### src/rtl/pwm_fade_sequencer.sv
// Breathing-LED duty sequencer for a pwm8b: ramp up, hold high, ramp down, hold low,
// once or looped, with every step paced by a programmable prescaler tick.
module pwm_fade_sequencer #(
  parameter int STEP  = 1,
  parameter int DIV_W = 16
) (
  input  logic             clk,
  input  logic             rst_n,
  input  logic             start,
  input  logic             stop,
  input  logic             loop,
  input  logic [DIV_W-1:0] step_div,
  input  logic [7:0]       duty_min,
  input  logic [7:0]       duty_max,
  input  logic [7:0]       hold_cnt,
  output logic [7:0]       duty,
  output logic             pwm_en,
  output logic             busy,
  output logic             cycle_done,
  output logic             cfg_err
);

  localparam logic [8:0] STEP9 = 9'(STEP);

  typedef enum logic [2:0] {
    S_IDLE,
    S_RAMP_UP,
    S_HOLD_HIGH,
    S_RAMP_DOWN,
    S_HOLD_LOW
  } state_t;

  state_t           state_q, state_d;
  logic [7:0]       duty_q, duty_d;
  logic             pwm_en_q, pwm_en_d;
  logic             busy_q, busy_d;
  logic             cycle_done_q, cycle_done_d;
  logic             cfg_err_q, cfg_err_d;
  logic [DIV_W-1:0] presc_q, presc_d;
  logic [7:0]       hold_ctr_q, hold_ctr_d;
  logic             loop_l_q, loop_l_d;
  logic [DIV_W-1:0] div_l_q, div_l_d;
  logic [7:0]       min_l_q, min_l_d;
  logic [7:0]       max_l_q, max_l_d;
  logic [7:0]       hold_l_q, hold_l_d;

  logic             tick;
  logic [8:0]       up_sum;
  logic [8:0]       dn_diff;
  logic [8:0]       dn_floor;

  always_comb begin
    state_d      = state_q;
    duty_d       = duty_q;
    pwm_en_d     = pwm_en_q;
    cycle_done_d = 1'b0;
    cfg_err_d    = 1'b0;
    presc_d      = presc_q;
    hold_ctr_d   = hold_ctr_q;
    loop_l_d     = loop_l_q;
    div_l_d      = div_l_q;
    min_l_d      = min_l_q;
    max_l_d      = max_l_q;
    hold_l_d     = hold_l_q;

    // 9-bit sums keep saturation decisions free of 8-bit wrap-around.
    up_sum   = {1'b0, duty_q} + STEP9;
    dn_diff  = {1'b0, duty_q} - STEP9;
    dn_floor = {1'b0, min_l_q} + STEP9;

    tick = (state_q != S_IDLE) && (presc_q == div_l_q);
    if (state_q != S_IDLE) begin
      presc_d = tick ? '0 : presc_q + DIV_W'(1);
    end

    case (state_q)
      S_IDLE: begin
        if (start && !stop) begin
          if (duty_min > duty_max) begin
            cfg_err_d = 1'b1;
          end else begin
            state_d    = S_RAMP_UP;
            duty_d     = duty_min;
            pwm_en_d   = 1'b1;
            presc_d    = '0;
            hold_ctr_d = '0;
            loop_l_d   = loop;
            div_l_d    = step_div;
            min_l_d    = duty_min;
            max_l_d    = duty_max;
            hold_l_d   = hold_cnt;
          end
        end
      end
      S_RAMP_UP: begin
        if (tick) begin
          if (up_sum >= {1'b0, max_l_q}) begin
            duty_d     = max_l_q;
            hold_ctr_d = '0;
            state_d    = S_HOLD_HIGH;
          end else begin
            duty_d = up_sum[7:0];
          end
        end
      end
      S_HOLD_HIGH: begin
        if (tick) begin
          if (hold_ctr_q == hold_l_q) state_d = S_RAMP_DOWN;
          else                        hold_ctr_d = hold_ctr_q + 8'd1;
        end
      end
      S_RAMP_DOWN: begin
        if (tick) begin
          if ({1'b0, duty_q} < dn_floor) begin
            duty_d     = min_l_q;
            hold_ctr_d = '0;
            state_d    = S_HOLD_LOW;
          end else begin
            duty_d = dn_diff[7:0];
          end
        end
      end
      S_HOLD_LOW: begin
        if (tick) begin
          if (hold_ctr_q == hold_l_q) begin
            cycle_done_d = 1'b1;
            hold_ctr_d   = '0;
            if (loop_l_q) begin
              state_d = S_RAMP_UP;
            end else begin
              state_d  = S_IDLE;
              duty_d   = '0;
              pwm_en_d = 1'b0;
              presc_d  = '0;
            end
          end else begin
            hold_ctr_d = hold_ctr_q + 8'd1;
          end
        end
      end
      default: state_d = S_IDLE;
    endcase

    // Abort overrides whatever the profile would have done this cycle.
    if (stop && (state_q != S_IDLE)) begin
      state_d      = S_IDLE;
      duty_d       = '0;
      pwm_en_d     = 1'b0;
      presc_d      = '0;
      hold_ctr_d   = '0;
      cycle_done_d = 1'b0;
    end

    busy_d = (state_d != S_IDLE);
  end

  always_ff @(posedge clk or negedge rst_n) begin
    if (!rst_n) begin
      state_q      <= S_IDLE;
      duty_q       <= '0;
      pwm_en_q     <= 1'b0;
      busy_q       <= 1'b0;
      cycle_done_q <= 1'b0;
      cfg_err_q    <= 1'b0;
      presc_q      <= '0;
      hold_ctr_q   <= '0;
      loop_l_q     <= 1'b0;
      div_l_q      <= '0;
      min_l_q      <= '0;
      max_l_q      <= '0;
      hold_l_q     <= '0;
    end else begin
      state_q      <= state_d;
      duty_q       <= duty_d;
      pwm_en_q     <= pwm_en_d;
      busy_q       <= busy_d;
      cycle_done_q <= cycle_done_d;
      cfg_err_q    <= cfg_err_d;
      presc_q      <= presc_d;
      hold_ctr_q   <= hold_ctr_d;
      loop_l_q     <= loop_l_d;
      div_l_q      <= div_l_d;
      min_l_q      <= min_l_d;
      max_l_q      <= max_l_d;
      hold_l_q     <= hold_l_d;
    end
  end

  assign duty       = duty_q;
  assign pwm_en     = pwm_en_q;
  assign busy       = busy_q;
  assign cycle_done = cycle_done_q;
  assign cfg_err    = cfg_err_q;

endmodule

### config.mk
export PLATFORM = ihp-sg13g2
export DESIGN_NAME = pwm_fade_sequencer
export DESIGN_NICKNAME = d
export VERILOG_FILES = /design/src/rtl/pwm_fade_sequencer.sv
export SDC_FILE = /design/constraint.sdc
export NUM_CORES = 1
export LEC_CHECK = 0
export BUFFER_PORTS_ARGS = -buffer_cell sg13g2_buf_2
export CAP_MARGIN = 15
export CORE_MARGIN = 35
export CORE_UTILIZATION = 30
export CTS_BUF_LIST = sg13g2_buf_4 sg13g2_buf_8
export CTS_CLUSTER_DIAMETER = 100
export CTS_CLUSTER_SIZE = 7
export DETAILED_ROUTE_END_ITERATION = 10
export PLACE_DENSITY = 0.49
export SLEW_MARGIN = 20
export SYNTH_ARGS = -nofsm -noshare
export SYNTH_HDL_FRONTEND = slang
export SYNTH_SLANG_ARGS = --single-unit
### constraint.sdc
create_clock -name clk -period 2 [get_ports clk]
set_input_delay 0.3 -clock clk [delete_from_list [all_inputs] [get_ports clk]]
set_output_delay 0.3 -clock clk [all_outputs]
set_load 0.01 [all_outputs]
### ihp-sg13g2_excerpts/config.mk
# Excerpt of ihp-sg13g2/config.mk
# The design's config.mk overrides what is set with ?=.
export DONT_USE_CELLS += \
sg13g2_lgcp_1 \
sg13g2_sighold \
sg13g2_slgcp_1 \
sg13g2_dfrbp_2
export IO_PLACER_V ?= Metal2
export IO_PLACER_H ?= Metal3
export CORE_MARGIN ?= 17.5
export PLACE_DENSITY ?= 0.65
export MIN_ROUTING_LAYER    ?= Metal2
export MAX_ROUTING_LAYER    ?= Metal5
### ihp-sg13g2_excerpts/tech.lef
# Excerpt of ihp-sg13g2/lef/sg13g2_tech.lef
LAYER Metal2
  TYPE ROUTING ;
  DIRECTION VERTICAL ;
  PITCH 0.48 ;
  WIDTH 0.20 ;
END Metal2
LAYER Metal3
  TYPE ROUTING ;
  DIRECTION HORIZONTAL ;
  PITCH 0.42 ;
  WIDTH 0.20 ;
END Metal3
LAYER Metal4
  TYPE ROUTING ;
  DIRECTION VERTICAL ;
  PITCH 0.48 ;
  WIDTH 0.20 ;
END Metal4
LAYER Metal5
  TYPE ROUTING ;
  DIRECTION HORIZONTAL ;
  PITCH 0.42 ;
  WIDTH 0.20 ;
END Metal5
# Excerpt of ihp-sg13g2/lef/sg13g2_stdcell.lef
SITE CoreSite
  CLASS CORE ;
  SIZE 0.48 BY 3.78 ;
END CoreSite
### ihp-sg13g2_excerpts/setRC.tcl
# Excerpt of ihp-sg13g2/setRC.tcl
# Resistance in kohm and capacitance in pF, per um of wire. Final timing uses extracted values instead.
set_layer_rc -layer Metal2 -resistance 2.53519E-03 -capacitance 1.69121E-04
set_layer_rc -layer Metal3 -resistance 1.54329E-03 -capacitance 1.82832E-04
set_layer_rc -layer Metal4 -resistance 6.31424E-04 -capacitance 1.66454E-04
set_layer_rc -layer Metal5 -resistance 6.84051E-04 -capacitance 8.57431E-05
set_wire_rc -signal -resistance 2.07259E-03 -capacitance 1.73072E-04
set_wire_rc -clock -resistance 2.48603E-03 -capacitance 1.44812E-04
### ihp-sg13g2_excerpts/cells.lib
/* Excerpt of the cell library that the flow read, with its values unchanged. Cells: for some kinds
   of gate, the type with the most instances after synthesis of the first run. It also covers part
   of the worst setup path after synthesis of the first run. Some of that path's arcs have their
   delay table, with only the index points near the path's slews and loads. Of an arc's conditions,
   only those that set its delay on the path are kept. The other tables are samples, cut to their
   first index points. Everything else is left out. */
/* ihp-sg13g2/lib/sg13g2_stdcell_typ_1p20V_25C.lib */
library (sg13g2_stdcell_typ_1p20V_25C) {
  delay_model : table_lookup;
  capacitive_load_unit (1,pf);
  leakage_power_unit : "1pW";
  time_unit : "1ns";
  voltage_unit : "1V";
  input_threshold_pct_fall : 50;
  input_threshold_pct_rise : 50;
  nom_temperature : 25;
  nom_voltage : 1.2;
  output_threshold_pct_fall : 50;
  output_threshold_pct_rise : 50;
  slew_lower_threshold_pct_fall : 20;
  slew_lower_threshold_pct_rise : 20;
  slew_upper_threshold_pct_fall : 80;
  slew_upper_threshold_pct_rise : 80;
  operating_conditions (sg13g2_stdcell_typ_1p20V_25C) {
    process : 1;
    temperature : 25;
    voltage : 1.2;
  }
  lu_table_template (TIMING_DELAY_7x7ds1) {
    variable_1 : input_net_transition;
    variable_2 : total_output_net_capacitance;
  }
  power_lut_template (passive_POWER_7x1ds1) {
    variable_1 : input_transition_time;
  }
  cell (sg13g2_a21o_1) {
    area : 12.7008;
    pin (X) {
      direction : "output";
      function : "((A1*A2)+B1)";
      timing () {
        related_pin : "B1";
        timing_sense : positive_unate;
        timing_type : combinational;
        when : "(A1 * !A2)";
        cell_rise (TIMING_DELAY_7x7ds1) {
          index_1 ("0.0186, 0.0966");
          index_2 ("0.001, 0.0234");
          values ( \
            "0.0528939, 0.119182", \
            "0.0869486, 0.154797" \
          );
        }
      }
    }
    pin (A1) {
      direction : "input";
      capacitance : 0.00271758;
    }
    pin (A2) {
      direction : "input";
      capacitance : 0.00280734;
    }
    pin (B1) {
      direction : "input";
      capacitance : 0.00263163;
    }
  }
  cell (sg13g2_and4_1) {
    area : 14.5152;
    pin (X) {
      direction : "output";
      function : "(A*B*C*D)";
      timing () {
        related_pin : "D";
        timing_sense : positive_unate;
        timing_type : combinational;
        cell_rise (TIMING_DELAY_7x7ds1) {
          index_1 ("0.0186, 0.0966");
          index_2 ("0.001, 0.0234");
          values ( \
            "0.139669, 0.222515", \
            "0.167619, 0.250848" \
          );
        }
      }
    }
    pin (A) {
      direction : "input";
      capacitance : 0.00236977;
    }
    pin (B) {
      direction : "input";
      capacitance : 0.00249579;
    }
    pin (C) {
      direction : "input";
      capacitance : 0.00249119;
    }
    pin (D) {
      direction : "input";
      capacitance : 0.00249915;
    }
  }
  cell (sg13g2_buf_2) {
    area : 9.072;
    pin (X) {
      direction : "output";
      function : "A";
      timing () {
        related_pin : "A";
        timing_sense : positive_unate;
        timing_type : combinational;
        cell_rise (TIMING_DELAY_7x7ds1) {
          index_1 ("0.0186, 0.0966");
          index_2 ("0.001, 0.0468, 0.078");
          values ( \
            "0.0560683, 0.126202, 0.169967", \
            "0.0935084, 0.164723, 0.20844" \
          );
        }
      }
    }
    pin (A) {
      direction : "input";
      capacitance : 0.00261926;
    }
  }
  cell (sg13g2_dfrbpq_1) {
    area : 48.9888;
    cell_leakage_power : 510.516;
    pin (Q) {
      direction : "output";
      function : "IQ";
    }
    pin (CLK) {
      direction : "input";
      capacitance : 0.00276968;
      internal_power () {
        rise_power (passive_POWER_7x1ds1) {
          index_1 ("0.0186, 0.0966, 0.174");
          values ( \
            "0.0110468, 0.0106605, 0.0106869" \
          );
        }
      }
    }
    pin (D) {
      direction : "input";
      capacitance : 0.00141962;
    }
    pin (RESET_B) {
      direction : "input";
      capacitance : 0.00508666;
    }
    ff (IQ,IQN) {
      clear : "RESET_B'";
      clocked_on : "CLK";
      next_state : "D";
    }
  }
  cell (sg13g2_mux2_1) {
    area : 18.144;
    pin (X) {
      direction : "output";
      function : "(!S*A0)+(S*A1)";
      timing () {
        related_pin : "S";
        timing_sense : negative_unate;
        timing_type : combinational;
        when : "(A0 * !A1)";
        cell_fall (TIMING_DELAY_7x7ds1) {
          index_1 ("0.0186, 0.0966, 0.174");
          index_2 ("0.001, 0.0234");
          values ( \
            "0.138607, 0.204684", \
            "0.171992, 0.237997", \
            "0.193266, 0.259153" \
          );
        }
      }
    }
    pin (A0) {
      direction : "input";
      capacitance : 0.00278055;
    }
    pin (A1) {
      direction : "input";
      capacitance : 0.00288461;
    }
    pin (S) {
      direction : "input";
      capacitance : 0.00505031;
    }
  }
  cell (sg13g2_nand2_1) {
    area : 7.2576;
    cell_leakage_power : 81.2456;
    pin (Y) {
      direction : "output";
      function : "!(A*B)";
    }
    pin (A) {
      direction : "input";
      capacitance : 0.00288593;
    }
    pin (B) {
      direction : "input";
      capacitance : 0.00297812;
    }
  }
  cell (sg13g2_nor2_1) {
    area : 7.2576;
    cell_leakage_power : 82.9235;
    pin (Y) {
      direction : "output";
      function : "!(A+B)";
    }
    pin (A) {
      direction : "input";
      capacitance : 0.00304068;
    }
    pin (B) {
      direction : "input";
      capacitance : 0.00291906;
    }
  }
  cell (sg13g2_o21ai_1) {
    area : 9.072;
    cell_leakage_power : 126.64;
    pin (Y) {
      direction : "output";
      function : "!((A1+A2)*B1)";
      timing () {
        related_pin : "A1";
        timing_sense : negative_unate;
        timing_type : combinational;
        cell_fall (TIMING_DELAY_7x7ds1) {
          index_1 ("0.0186, 0.0966");
          index_2 ("0.001, 0.0234, 0.039");
          values ( \
            "0.0463427, 0.141384, 0.206096", \
            "0.0732122, 0.176555, 0.241735" \
          );
        }
      }
    }
    pin (A1) {
      direction : "input";
      capacitance : 0.00337155;
    }
    pin (A2) {
      direction : "input";
      capacitance : 0.0033406;
    }
    pin (B1) {
      direction : "input";
      capacitance : 0.00320963;
    }
  }
}
Word-level counts from Yosys, hierarchy flattened
Cells that the tools add are included.
Word-level totals
  flip-flop bits (word level): 80
  input bits: 45
  output and inout port bits: 12
Cells by class
  add/subtract/negate cells: 5
  order comparisons: 3
  equality and inequality tests: 17
  muxes and demuxes: 59
  bitwise operators: 1
  reductions and logical operators: 14
Operators by type and width (number)
  $mux W8: 21
  $mux W16: 8
  $pmux W8 S5: 1
  $mux W3: 11
  $ne A3 B3 Y1 const B: 11
  $pmux W16 S2: 1
  $pmux W8 S4: 1
  $add A8 B1 Y9 const B: 2
  $add A16 B1 Y16 const B: 1
  $eq A16 B16 Y1: 1
  $pmux W3 S5: 1
  $mux W1: 14
  $reduce_and A10 Y1: 1
  $ge A9 B8 Y1: 1
  $lt A8 B9 Y1: 1
  $reduce_bool A3 Y1: 3
  $add A8 B1 Y8 const B: 1
  $eq A8 B8 Y1: 1
  $gt A8 B8 Y1: 1
  $reduce_and A8 Y1: 1
  $sub A8 B1 Y8 const B: 1
  $eq A3 B2 Y1 const B: 2
  $reduce_and A6 Y1: 1
  $reduce_bool A6 Y1: 1
  9 further kinds: 11

Depth between registers and ports, before layout
Gate-level depths: netlist of the first run.
  word-level depth: 9
  gate-level depth with buffers: 12

Worst setup path before layout of the first run
No wires, ideal clock.
  path type: reg2reg
  from: register duty_q[2] (netlist: duty[2])
  to: register duty_q[4] (netlist: duty[4])
  library setup time: 0.124 ns
  arrival: 1.424 ns
  path slack: 0.452 ns
  cell stages (with the launch flop): 12
  path buffers: 3
  period minus slack after synthesis: 1.548 ns
  path through: dfrbpq_1 > buf_8 > and4_1 > buf_2 > nand4_1 > and3_1 > o21ai_1 > a21o_1 > buf_8 > mux2_1 > nor4_2 > o21ai_1
Between the ends
  longest elaborated chain between the ends: 6
  elaborated cells on any way between the ends: 10
  classes of those cells: add/sub: 2; order compare: 2; mux: 6
RTL lines
  start, declared: line 34  | logic [7:0] duty_q, duty_d;
  start signal, assigned: line 174  | duty_q <= duty_d;
  $add A8 B1 Y9: line 67  | up_sum = {1'b0, duty_q} + STEP9;
  $ge A9 B8 Y1: line 97  | if (up_sum >= {1'b0, max_l_q}) begin
  $mux W8: line 97
  $mux W8: line 96  | if (tick) begin
  $pmux W8 S4 *: line 76  | case (state_q)
  $mux W8 *: line 145  | if (stop && (state_q != S_IDLE)) begin
Every way passes the cells marked *; elsewhere a longest branch is shown, timed or not. The select of a mux whose other input is x is not followed.
A chain may end at the register's enable or synchronous reset.

Final worst setup path of the first run
  from: register min_l_q[0]
  to: register hold_ctr_q[6]
Between the ends
  longest elaborated chain between the ends: 4
RTL lines
  start, declared: line 43  | logic [7:0] min_l_q, min_l_d;
  start signal, assigned: line 183  | min_l_q <= min_l_d;
  $add A8 B1 Y9: line 69  | dn_floor = {1'b0, min_l_q} + STEP9;
  $lt A8 B9 Y1: line 114  | if ({1'b0, duty_q} < dn_floor) begin
  $ne A3 B3 Y1 (no source line)
  $reduce_and A10 Y1 (no source line)
  end signal, assigned: line 180  | hold_ctr_q <= hold_ctr_d;
  end, declared: line 40  | logic [7:0] hold_ctr_q, hold_ctr_d;
Every way passes these cells.

Use of the excerpt's cells after synthesis of the first run
Cells by type
  dfrbpq_1: number 80, area of all instances 3919.1 um^2
  o21ai_1: number 50, area of all instances 453.6 um^2
  nand2_1: number 49, area of all instances 355.6 um^2
  nor2_1: number 49, area of all instances 355.6 um^2
  mux2_1: number 43, area of all instances 780.2 um^2
  buf_2: number 18, area of all instances 163.3 um^2
  a21o_1: number 7, area of all instances 88.9 um^2
  and4_1: number 6, area of all instances 87.1 um^2
  types not in the excerpt (27): number 313, area of all instances 3409.0 um^2
  total: number 615, area of all instances 9612.4 um^2

Cell delays on the worst setup path before layout of the first run
No wires, ideal clock.
Launch
  path type: reg2reg
  launch clock arrival: 0.0000 ns
Arc by arc
  dfrbpq_1: arc CLK -> Q, edges rise -> rise, input slew 0.0000 ns, fanout 2, load capacitance 0.0187 pF, cell delay 0.1988 ns, arrival at the output 0.1988 ns
  buf_8: arc A -> X, edges rise -> rise, input slew 0.0851 ns, fanout 10, load capacitance 0.0351 pF, cell delay 0.1016 ns, arrival at the output 0.3005 ns
  and4_1: arc D -> X, edges rise -> rise, input slew 0.0337 ns, fanout 1, load capacitance 0.0027 pF, cell delay 0.1512 ns, arrival at the output 0.4517 ns
  buf_2: arc A -> X, edges rise -> rise, input slew 0.0383 ns, fanout 6, load capacitance 0.0200 pF, cell delay 0.0948 ns, arrival at the output 0.5465 ns
  nand4_1: arc C -> Y, edges rise -> fall, input slew 0.0526 ns, fanout 2, load capacitance 0.0053 pF, cell delay 0.1251 ns, arrival at the output 0.6716 ns
  and3_1: arc C -> X, edges fall -> fall, input slew 0.1030 ns, fanout 1, load capacitance 0.0033 pF, cell delay 0.1158 ns, arrival at the output 0.7874 ns
  o21ai_1: arc A1 -> Y, edges fall -> rise, input slew 0.0251 ns, fanout 1, load capacitance 0.0027 pF, cell delay 0.0811 ns, arrival at the output 0.8685 ns
  a21o_1: arc B1 -> X, edges rise -> rise, input slew 0.0730 ns, fanout 1, load capacitance 0.0087 pF, cell delay 0.0998 ns, arrival at the output 0.9683 ns
  buf_8: arc A -> X, edges rise -> rise, input slew 0.0513 ns, fanout 9, load capacitance 0.0405 pF, cell delay 0.0873 ns, arrival at the output 1.0556 ns
  mux2_1: arc S -> X, edges rise -> fall, input slew 0.0348 ns, fanout 1, load capacitance 0.0058 pF, cell delay 0.1598 ns, arrival at the output 1.2154 ns
  nor4_2: arc A -> Y, edges fall -> rise, input slew 0.0432 ns, fanout 1, load capacitance 0.0035 pF, cell delay 0.1340 ns, arrival at the output 1.3494 ns
  o21ai_1: arc A1 -> Y, edges rise -> fall, input slew 0.0951 ns, fanout 1, load capacitance 0.0014 pF, cell delay 0.0747 ns, arrival at the output 1.4241 ns
End of the path
  arrival: 1.4241 ns
  data required time: 1.8760 ns
  path slack: 0.4520 ns

==> results.sh, run 1 <==
export IMPL_remaining_drc_errors=0
export IMPL_path_clk_slew_ns=0.03
export IMPL_wl_metal4_um=584
export IMPL_yosys_synthesis_warning_count=1
export IMPL_metal2Wirelength_mm=11.0
export IMPL_tritoncts_buffers=17
export IMPL_clock_fmax_mhz=537
export IMPL_maxCapViolCount=0
export IMPL_grt_use_total_pct=4.62
export IMPL_fraction_of_final_layout_cells_with_drive_strength_greater_than_1_pct=14.4
export IMPL_first_pass_detailed_route_iteration_total=5
export IMPL_maximum_number_of_pins_on_one_net_before_global_route_repair=17
export IMPL_slew_headroom_pct=80.7
export IMPL_total_leakage_power_nw=1330
export IMPL_placedCellCount=680
export IMPL_r2r_start="min_l_q[0]$_DFFE_PN0P_"
export IMPL_ys_dominant_reg_cell="dfrbpq_1"
export IMPL_n_taps=0
export IMPL_drv_fanout=1
export IMPL_worst_pin_slew_ns=0.483
export IMPL_hold_viol=0
export IMPL_layout_min_cycle_time_ns=1.86
export IMPL_netlist_cell_type_count=35
export IMPL_fp_dieArea_mm2=0.0620
export IMPL_placement_rows=46
export IMPL_post_route_period_util_pct=93.1
export IMPL_start_util_pct=31.0
export IMPL_critPathRequiredTime_ns=2.11
export IMPL_holdBufCountCts=0
export IMPL_grt_overflow_total=0
export IMPL_yosysTopAreaCellShare_pct=40.8
export IMPL_fin_clk_skew_ns=0.00683
export IMPL_clock_sinks=80
export IMPL_post_synth_main_area_contributors="dfrbpq_1 41%, mux2_1 8.1%, o21ai_1 4.7%, xor2_1 4.4%, nand2_1 3.7%"
export IMPL_grt_antenna_before_repair=0
export IMPL_rsz0062_at_grt="false"
export IMPL_setup_worst_path_end_class="register"
export IMPL_ios=57
export IMPL_most_common_layout_cells="80 x dfrbpq_1, 64 x buf_2, 51 x buf_1, 50 x o21ai_1, 49 x nor2_1"
export IMPL_ctsLongestPathBuffers=2
export IMPL_clock_tree_htree_level_count=4
export IMPL_die_h_um=249
export IMPL_critPathSlowestCell="and2_1"
export IMPL_first_global_vias=4698
export IMPL_timing_setup_critical_path_class="reg2reg"
export IMPL_synthesis_to_finish_area_growth_pct=8.81
export IMPL_postSynthCellCount=615
export IMPL_slew_violations=0
export IMPL_crit_path_max_fanout=7
export IMPL_power_per_cell_area_mw_per_mm2=648
export IMPL_failed_checks="fanout limit"
export IMPL_core_area_mm2=0.0310
export IMPL_antenna_left=0
export IMPL_totalWireLength_mm=21.4
export IMPL_vdd_ir_drop_max_mv=14.6
export IMPL_die_span_x_um=249
export IMPL_drt_iter0_markers=241
export IMPL_min_path_type="in2reg"
export IMPL_final_cell_count_no_fill=700
export IMPL_synth_seq_area_share_pct=40.8
export IMPL_average_size_of_a_mapped_cell_um2=15.6
export IMPL_path_cells="nand3_1, nor4_1, nor4_1, o21ai_1, and2_1, nor3_2, buf_8, nor3_1, o21ai_1"
export IMPL_finish_net_count=747
export IMPL_status="complete, but fails checks"
export IMPL_gp_congestion=0.498
export IMPL_timing_setup_tns_ns=0
export IMPL_placement_io_buffers=56
export IMPL_startpoint="min_l_q[0]$_DFFE_PN0P_"
export IMPL_cts_root_buffer_cell="buf_8"
export IMPL_vias=4490
export IMPL_synth_cell_area_mm2=0.00961
export IMPL_timing_critical_path_slowest_cell_delay_ns=0.27
export IMPL_commonest_non_fill_non_tap_cell_in_the_layout="dfrbpq_1"
export IMPL_synth_nets=660
export IMPL_finalSetupViolations=0
export IMPL_routedWlPerCell_um=30.6
export IMPL_tritoncts="done"
export IMPL_route_detailed_vias_per_inst=6.41
export IMPL_dr_wl_metal3_mm=9.88
export IMPL_ys_seq_elements=80
export IMPL_synth_largest_area_cell="dfrbpq_1"
export IMPL_diodes=0
export IMPL_hp_start="step_div[8]"
export IMPL_global_route_wire_length_before_repair_mm=32.6
export IMPL_clock_latency_ns=0.23
export IMPL_worst_ep_arrival_time_ns=1.98
export IMPL_post_dp_hpwl_mm=17.2
export IMPL_startpoint_type="register"
-- critical path, delay by kind of cell, from the launching register on --
kind                   cells  cell delay (ns)
AOI/OAI and AO/OA          2             0.33
and+or+nand+nor            6             1.09
DFF                        1             0.23
buffers and inverters      1             0.11
-- cell usage after synthesis (14+ instances only) --
cell and count:
nand4_1 14, and2_1 21, buf_1 16, mux2_1 43
xor2_1 29, dfrbpq_1 80, nand2b_1 28, o21ai_1 50
nor2b_1 15, nor2_1 49, inv_1 26, buf_2 18
nor3_1 20, xnor2_1 22, a21oi_1 27, nand2_1 49
-- repair_timing --
item	CTS	global route
endpoints found under the setup margin	0	5
resized for setup	0	5
setup buffers	0	3
-- final cells by class --
| class | instances | area [µm²] |
|---|---|---|
| multi-input cells | 459 | 4990 |
| fillers | 2070 | 20600 |
| inverters | 27 | 149 |
| repair buffers | 117 | 998 |
| flip-flops and latches | 80 | 3920 |
| clock buffers | 17 | 401 |
-- cell families after synthesis --
kind of cell / share of synthesized area [%]
simple gates: 25.4
compound gates: 10.6
flops: 40.8
buf+inv: 7.38
xor+xnor: 7.70
mux: 8.12
-- path summary, 6_finish.rpt --
kind	endpoint	slack (ns)	cells past startpoint
min reg2reg	pwm_en$_DFFE_PN0P_	0.31	2
min in group asynchronous	hold_ctr_q[0]$_DFFE_PN0P_	0.31	1
max reg2reg	hold_ctr_q[6]$_DFFE_PN0P_	0.14	9
max	hold_ctr_q[6]$_DFFE_PN0P_	0.14	9
min	div_l_q[8]$_DFFE_PN0P_	0.26	2
max in group asynchronous	max_l_q[7]$_DFFE_PN0P_	1.13	3
-- metal layers --
metal   track usage [%]  part of all wire [%]
Metal2             11.0                    51
Metal3             7.80                    46
Metal4                0                   2.7
Metal5                0                     0
-- sequential cells by signal, summed over array words and instances, names as in the netlist, 3 cells and up --
name / cells
hold_l_q: 8
div_l_q: 16
hold_ctr_q: 8
min_l_q: 8
state_q: 3
max_l_q: 8
duty: 8
presc_q: 16
-- power by group --
group          internal (W)  switching, W
combinational       0.00117       0.00134
sequential          0.00290      0.000333
clock              0.000618      0.000416
-- per-stage QoR --
stage               hold WS, ns  area (µm²)  setup WS, ns  utilization, %  total power [W]
detailed placement        0.300       10000         0.139            32.3          0.00573
CTS                       0.234       10400         0.139            33.6          0.00679
finish                    0.260       10500         0.138            33.7          0.00678
floorplan                 0.291        9610         0.452               -          0.00515
global placement          0.297       10000         0.172            32.3          0.00568
global route              0.222       10500        0.0110            33.7          0.00720
(Power assumes the default switching activity.)
==> run 2, diff against run 1 <==
--- a/config.mk
+++ b/config.mk
@@ -14,6 +14,7 @@
 export CTS_CLUSTER_SIZE = 7
 export DETAILED_ROUTE_END_ITERATION = 10
 export PLACE_DENSITY = 0.49
+export SETUP_SLACK_MARGIN = 0.15
 export SLEW_MARGIN = 20
 export SYNTH_ARGS = -nofsm -noshare
 export SYNTH_HDL_FRONTEND = slang
==> results.sh, run 2 (synthesis gave the netlist of run 1 again) <==
export IMPL_comb_power_share_pct=38.2
export IMPL_tritoncts="done"
export IMPL_core_area_mm2=0.0310
export IMPL_layout_min_cycle_time_ns=1.71
export IMPL_die_span_x_um=249
export IMPL_finish_net_count=761
export IMPL_rsz0062_at_grt="false"
export IMPL_ios=57
export IMPL_tritoncts_buffers=17
export IMPL_gp_congestion=0.498
export IMPL_post_dp_hpwl_mm=17.2
export IMPL_maximum_number_of_pins_on_one_net_before_global_route_repair=17
export IMPL_global_route_wire_length_before_repair_mm=32.6
export IMPL_antenna_left=0
export IMPL_dr_wl_metal3_mm=9.87
export IMPL_maxCapViolCount=0
export IMPL_timing_setup_tns_ns=0
export IMPL_worst_ep_arrival_time_ns=1.80
export IMPL_postPlaceCellArea_mm2=0.0100
export IMPL_die_h_um=249
export IMPL_totalWireLength_mm=21.5
export IMPL_min_path_type="in2reg"
export IMPL_timing_critical_path_slowest_cell_delay_ns=0.26
export IMPL_drt_iter0_markers=234
export IMPL_timing_setup_critical_path_class="reg2reg"
export IMPL_path_cells="and4_2, nand4_1, and3_1, o21ai_1, a21o_2, buf_8, mux2_1, a221oi_1, a221oi_1"
export IMPL_finalSetupViolations=0
export IMPL_failed_checks="fanout limit"
export IMPL_slew_headroom_pct=81.0
export IMPL_cpMostUsedCell="a221oi_1"
export IMPL_grt_use_total_pct=4.62
export IMPL_remaining_drc_errors=0
export IMPL_power_report_internal_total_w=0.00477
export IMPL_start_util_pct=31.0
export IMPL_slew_violations=0
export IMPL_report_power_total_w=0.00689
export IMPL_pwr_share_clk_pct=15.0
export IMPL_clock_fmax_mhz=586
export IMPL_first_pass_detailed_route_iteration_total=4
export IMPL_grt_overflow_total=0
export IMPL_n_taps=0
export IMPL_status="complete, but fails checks"
export IMPL_fp_dieArea_mm2=0.0620
export IMPL_power_per_cell_area_mw_per_mm2=647
export IMPL_worst_pin_slew_ns=0.475
export IMPL_switching_share_pct=30.7
export IMPL_commonest_non_fill_non_tap_cell_in_the_layout="dfrbpq_1"
export IMPL_diodes=0
export IMPL_hold_viol=0
export IMPL_clock_tree_htree_level_count=4
export IMPL_total_leakage_power_nw=1320
export IMPL_clock_sinks=80
export IMPL_cts_root_buffer_cell="buf_8"
export IMPL_fraction_of_final_layout_cells_with_drive_strength_greater_than_1_pct=16.1
export IMPL_share_seq_of_total_power_pct=46.9
export IMPL_fillCellCount=2064
export IMPL_vdd_ir_drop_max_mv=15.5
export IMPL_path_clk_slew_ns=0.03
export IMPL_grt_antenna_before_repair=0
export IMPL_startpoint_type="register"
export IMPL_fin_clk_skew_ns=0.00745
export IMPL_metal2Wirelength_mm=10.9
export IMPL_drv_fanout=1
export IMPL_first_global_vias=4698
export IMPL_p_sw_w=0.00212
export IMPL_critPathSlowestCell="and4_2"
export IMPL_clock_latency_ns=0.23
export IMPL_most_common_layout_cells="80 x dfrbpq_1, 65 x buf_2, 57 x buf_1, 50 x o21ai_1"
export IMPL_synthesis_to_finish_area_growth_pct=10.9
export IMPL_placement_rows=46
export IMPL_final_area_mm2=0.0107
export IMPL_crit_path_max_fanout=7
export IMPL_wl_metal4_um=787
export IMPL_setup_worst_path_end_class="register"
export IMPL_post_route_period_util_pct=85.3
export IMPL_placement_io_buffers=56
export IMPL_critPathRequiredTime_ns=2.09
export IMPL_route_detailed_vias_per_inst=6.34
export IMPL_reg_largest_list="div_l_q (16), presc_q (16)"
export IMPL_vias=4527
export IMPL_ctsLongestPathBuffers=2
export IMPL_routedWlPerCell_um=30.2
run 2: layout make-up:
cell class | instances | area [µm²] | share of cell area [%]
timing repair buffer | 131 | 1160 | 10.9
clock buffer | 17 | 401 | 3.76
multi-input combinational | 459 | 5030 | 47.2
inverter | 27 | 149 | 1.40
sequential | 80 | 3920 | 36.8
run 2: worst paths after layout:
kind                                     startpoint                   endpoint  slack [ns]  cells past startpoint
worst min-delay path                    hold_cnt[2]    hold_l_q[2]$_DFFE_PN0P_        0.26                      2
max in group asynchronous                     rst_n     max_l_q[7]$_DFFE_PN0P_        1.13                      3
worst max-delay path            duty[2]$_DFFE_PN0P_        duty[0]$_DFFE_PN0P_        0.29                      9
worst max register to register  duty[2]$_DFFE_PN0P_        duty[0]$_DFFE_PN0P_        0.29                      9
min in group asynchronous                     rst_n  hold_ctr_q[2]$_DFFE_PN0P_        0.31                      1
worst min register to register   pwm_en$_DFFE_PN0P_         pwm_en$_DFFE_PN0P_        0.31                      2
run 2: critical path, delay by kind of cell (launching register included):
kind | cells | cell delay (ns)
and+or+nand+nor | 3 | 0.55
AOI/OAI and AO/OA | 4 | 0.51
DFF | 1 | 0.23
muxes | 1 | 0.16
buffers and inverters | 1 | 0.11
run 2: per-layer routing:
| layer | part of all wire (%) | global-route usage (%) |
|---|---|---|
| Metal3 | 46 | 7.80 |
| Metal2 | 51 | 11.0 |
| Metal4 | 3.7 | 0 |
| Metal5 | 0 | 0 |
run 2: stage by stage:
| step | worst slack [ns] | cells | hold WS [ns] | util (%) |
|---|---|---|---|---|
| final | 0.294 | 714 | 0.262 | 34.3 |
| after global placement | 0.172 | 680 | 0.297 | 32.3 |
| after floorplan | 0.452 | 615 | 0.291 | - |
| after CTS | 0.150 | 697 | 0.234 | 33.6 |
| after global routing | 0.157 | 714 | 0.222 | 34.3 |
| after detailed placement | 0.139 | 680 | 0.300 | 32.3 |
run 2: timing repair:
item / in CTS / in global routing
gates resized for setup: 2 / 16
pin swaps: 0 / 12
endpoints found under the setup margin: 1 / 18
setup buffers: 0 / 17
hold buffers: 0 / 0
hold endpoints to repair: 0 / 0
run 2: power by group through the flow:
stage	sequential [W]	clock (W)	combinational [W]
CTS	0.00324	0.00106	0.00248
detailed placement	0.00326	0	0.00247
global route	0.00330	0.00112	0.00290
finish	0.00323	0.00103	0.00263
floorplan	0.00311	0	0.00203
global placement	0.00325	0	0.00243
==> run 3, diff against run 2 <==
--- a/config.mk
+++ b/config.mk
@@ -13,7 +13,7 @@
 export CTS_CLUSTER_DIAMETER = 100
 export CTS_CLUSTER_SIZE = 7
 export DETAILED_ROUTE_END_ITERATION = 10
-export PLACE_DENSITY = 0.49
+export PLACE_DENSITY = 0.58
 export SETUP_SLACK_MARGIN = 0.15
 export SLEW_MARGIN = 20
 export SYNTH_ARGS = -nofsm -noshare
==> results.sh, run 3 (synthesis gave the netlist of run 1 again) <==
export IMPL_status="complete, but fails checks"
export IMPL_failed_checks="fanout limit"
export IMPL_diodes=0
export IMPL_maxCapViolCount=0
export IMPL_metal3_usage_pct=7.61
export IMPL_ctsLongestPathBuffers=2
export IMPL_setup_worst_path_end_class="register"
export IMPL_n_taps=0
export IMPL_clock_sinks=80
export IMPL_worst_ep_arrival_time_ns=1.84
export IMPL_fp_dieArea_mm2=0.0620
export IMPL_most_common_layout_cells="80 x dfrbpq_1, 72 x buf_1, 63 x buf_2, 50 x o21ai_1"
export IMPL_grt_use_total_pct=4.42
export IMPL_startpoint_type="register"
export IMPL_global_route_wire_length_before_repair_mm=31.2
export IMPL_layout_min_cycle_time_ns=1.73
export IMPL_totalWireLength_mm=20.5
export IMPL_slew_violations=0
export IMPL_min_path_type="in2reg"
export IMPL_total_leakage_power_nw=1330
export IMPL_core_area_mm2=0.0310
export IMPL_vdd_ir_drop_max_mv=11.2
export IMPL_drv_fanout=1
export IMPL_grt_antenna_before_repair=0
export IMPL_path_cells="xor2_1, nor4_1, nand4_1, buf_2, nand3b_1, a22oi_1, o21ai_1, buf_2, nor3_1, o21ai_1"
export IMPL_ios=57
export IMPL_post_route_period_util_pct=86.6
export IMPL_power_per_cell_area_mw_per_mm2=645
export IMPL_die_span_x_um=249
export IMPL_placement_rows=46
export IMPL_synthesis_to_finish_area_growth_pct=10.1
export IMPL_finalSetupViolations=0
export IMPL_drt_iter0_markers=232
export IMPL_clock_fmax_mhz=578
export IMPL_rsz0062_at_grt="true"
export IMPL_fraction_of_final_layout_cells_with_drive_strength_greater_than_1_pct=14.2
export IMPL_timing_critical_path_slowest_cell_delay_ns=0.24
export IMPL_critPathRequiredTime_ns=2.11
export IMPL_die_h_um=249
export IMPL_gp_congestion=0.492
export IMPL_clock_latency_ns=0.23
export IMPL_path_clk_slew_ns=0.03
export IMPL_remaining_drc_errors=0
export IMPL_post_dp_hpwl_mm=16.3
export IMPL_hold_slack_ns=0.257
export IMPL_grt_overflow_total=0
export IMPL_fin_clk_skew_ns=0.00535
export IMPL_timing_setup_critical_path_class="reg2reg"
export IMPL_finish_net_count=766
export IMPL_metal4_usage_pct=0
export IMPL_clock_tree_htree_level_count=4
export IMPL_maximum_number_of_pins_on_one_net_before_global_route_repair=17
export IMPL_start_util_pct=31.0
export IMPL_gr_max_usage_layer="Metal2"
export IMPL_placement_io_buffers=56
export IMPL_cts_root_buffer_cell="buf_8"
export IMPL_timing_setup_tns_ns=0
export IMPL_worst_pin_slew_ns=0.526
export IMPL_routedWlPerCell_um=28.5
export IMPL_hold_viol=0
export IMPL_route_detailed_vias_per_inst=6.16
export IMPL_reg_largest_list="div_l_q (16), presc_q (16)"
export IMPL_first_pass_detailed_route_iteration_total=4
export IMPL_slew_headroom_pct=79.0
export IMPL_tritoncts_buffers=17
export IMPL_tritoncts="done"
export IMPL_critPathSlowestCell="nand4_1"
export IMPL_commonest_non_fill_non_tap_cell_in_the_layout="dfrbpq_1"
export IMPL_globalRoutemetal2Util_pct=10.3
export IMPL_vias=4428
export IMPL_antenna_left=0
export IMPL_first_global_vias=4610
export IMPL_crit_path_max_fanout=8
export IMPL_holdBufCountCts=0
## run 3: final cells by class
type | count | area [µm²]
multi-input combinational | 459 | 5010
clock buffer | 17 | 401
timing repair buffer | 136 | 1110
sequential | 80 | 3920
inverter | 27 | 149
fill | 2024 | 20500
## run 3: stage by stage
stage,instance area [µm²],worst slack (ns),power [W],util [%],instances
2_1_floorplan,9610,0.452,0.00515,-,615
6_report,10600,0.269,0.00683,34.1,719
3_5_place_dp,10000,0.130,0.00568,32.3,683
5_1_grt,10600,0.142,0.00726,34.1,719
3_3_place_gp,10000,0.130,0.00568,32.3,683
4_1_cts,10400,0.163,0.00673,33.6,700
## run 3: final timing paths
kind | end | depth (start not counted) | startpoint | slack, ns
max in group asynchronous | div_l_q[9]$_DFFE_PN0P_ | 3 | rst_n | 1.13
setup / recovery | hold_ctr_q[6]$_DFFE_PN0P_ | 10 | presc_q[0]$_DFF_PN0_ | 0.27
hold / removal | min_l_q[5]$_DFFE_PN0P_ | 3 | duty_min[5] | 0.26
min in group asynchronous | hold_l_q[5]$_DFFE_PN0P_ | 1 | rst_n | 0.33
hold reg to reg | hold_l_q[1]$_DFFE_PN0P_ | 1 | hold_l_q[1]$_DFFE_PN0P_ | 0.32
setup reg to reg | hold_ctr_q[6]$_DFFE_PN0P_ | 10 | presc_q[0]$_DFF_PN0_ | 0.27
## run 3: timing repair
item / in CTS / in global routing
gates cloned: 0 / 0
setup endpoints to repair: 1 / 17
pin swaps: 0 / 7
resized for setup: 1 / 9
setup buffers: 0 / 19
## run 3: critical path, delay by kind of cell (launching register included)
| kind | cells | cell delay (ns) |
|---|---|---|
| AND/OR/NAND/NOR | 4 | 0.65 |
| flip-flops | 1 | 0.21 |
| XOR/XNOR | 1 | 0.12 |
| buffers and inverters | 2 | 0.29 |
| AO/OA/AOI/OAI | 3 | 0.34 |
## run 3: routing by layer
layer | wire length [µm] | vias up
Metal3 | 9780 | 74
Metal5 | 0 | -
Metal1 | - | 2374
Metal2 | 10400 | 1980
Metal4 | 363 | 0
## run 3: power by group
group / internal [W] / switching, W
sequential: 0.00290 / 0.000322
combinational: 0.00123 / 0.00134
clock: 0.000618 / 0.000416
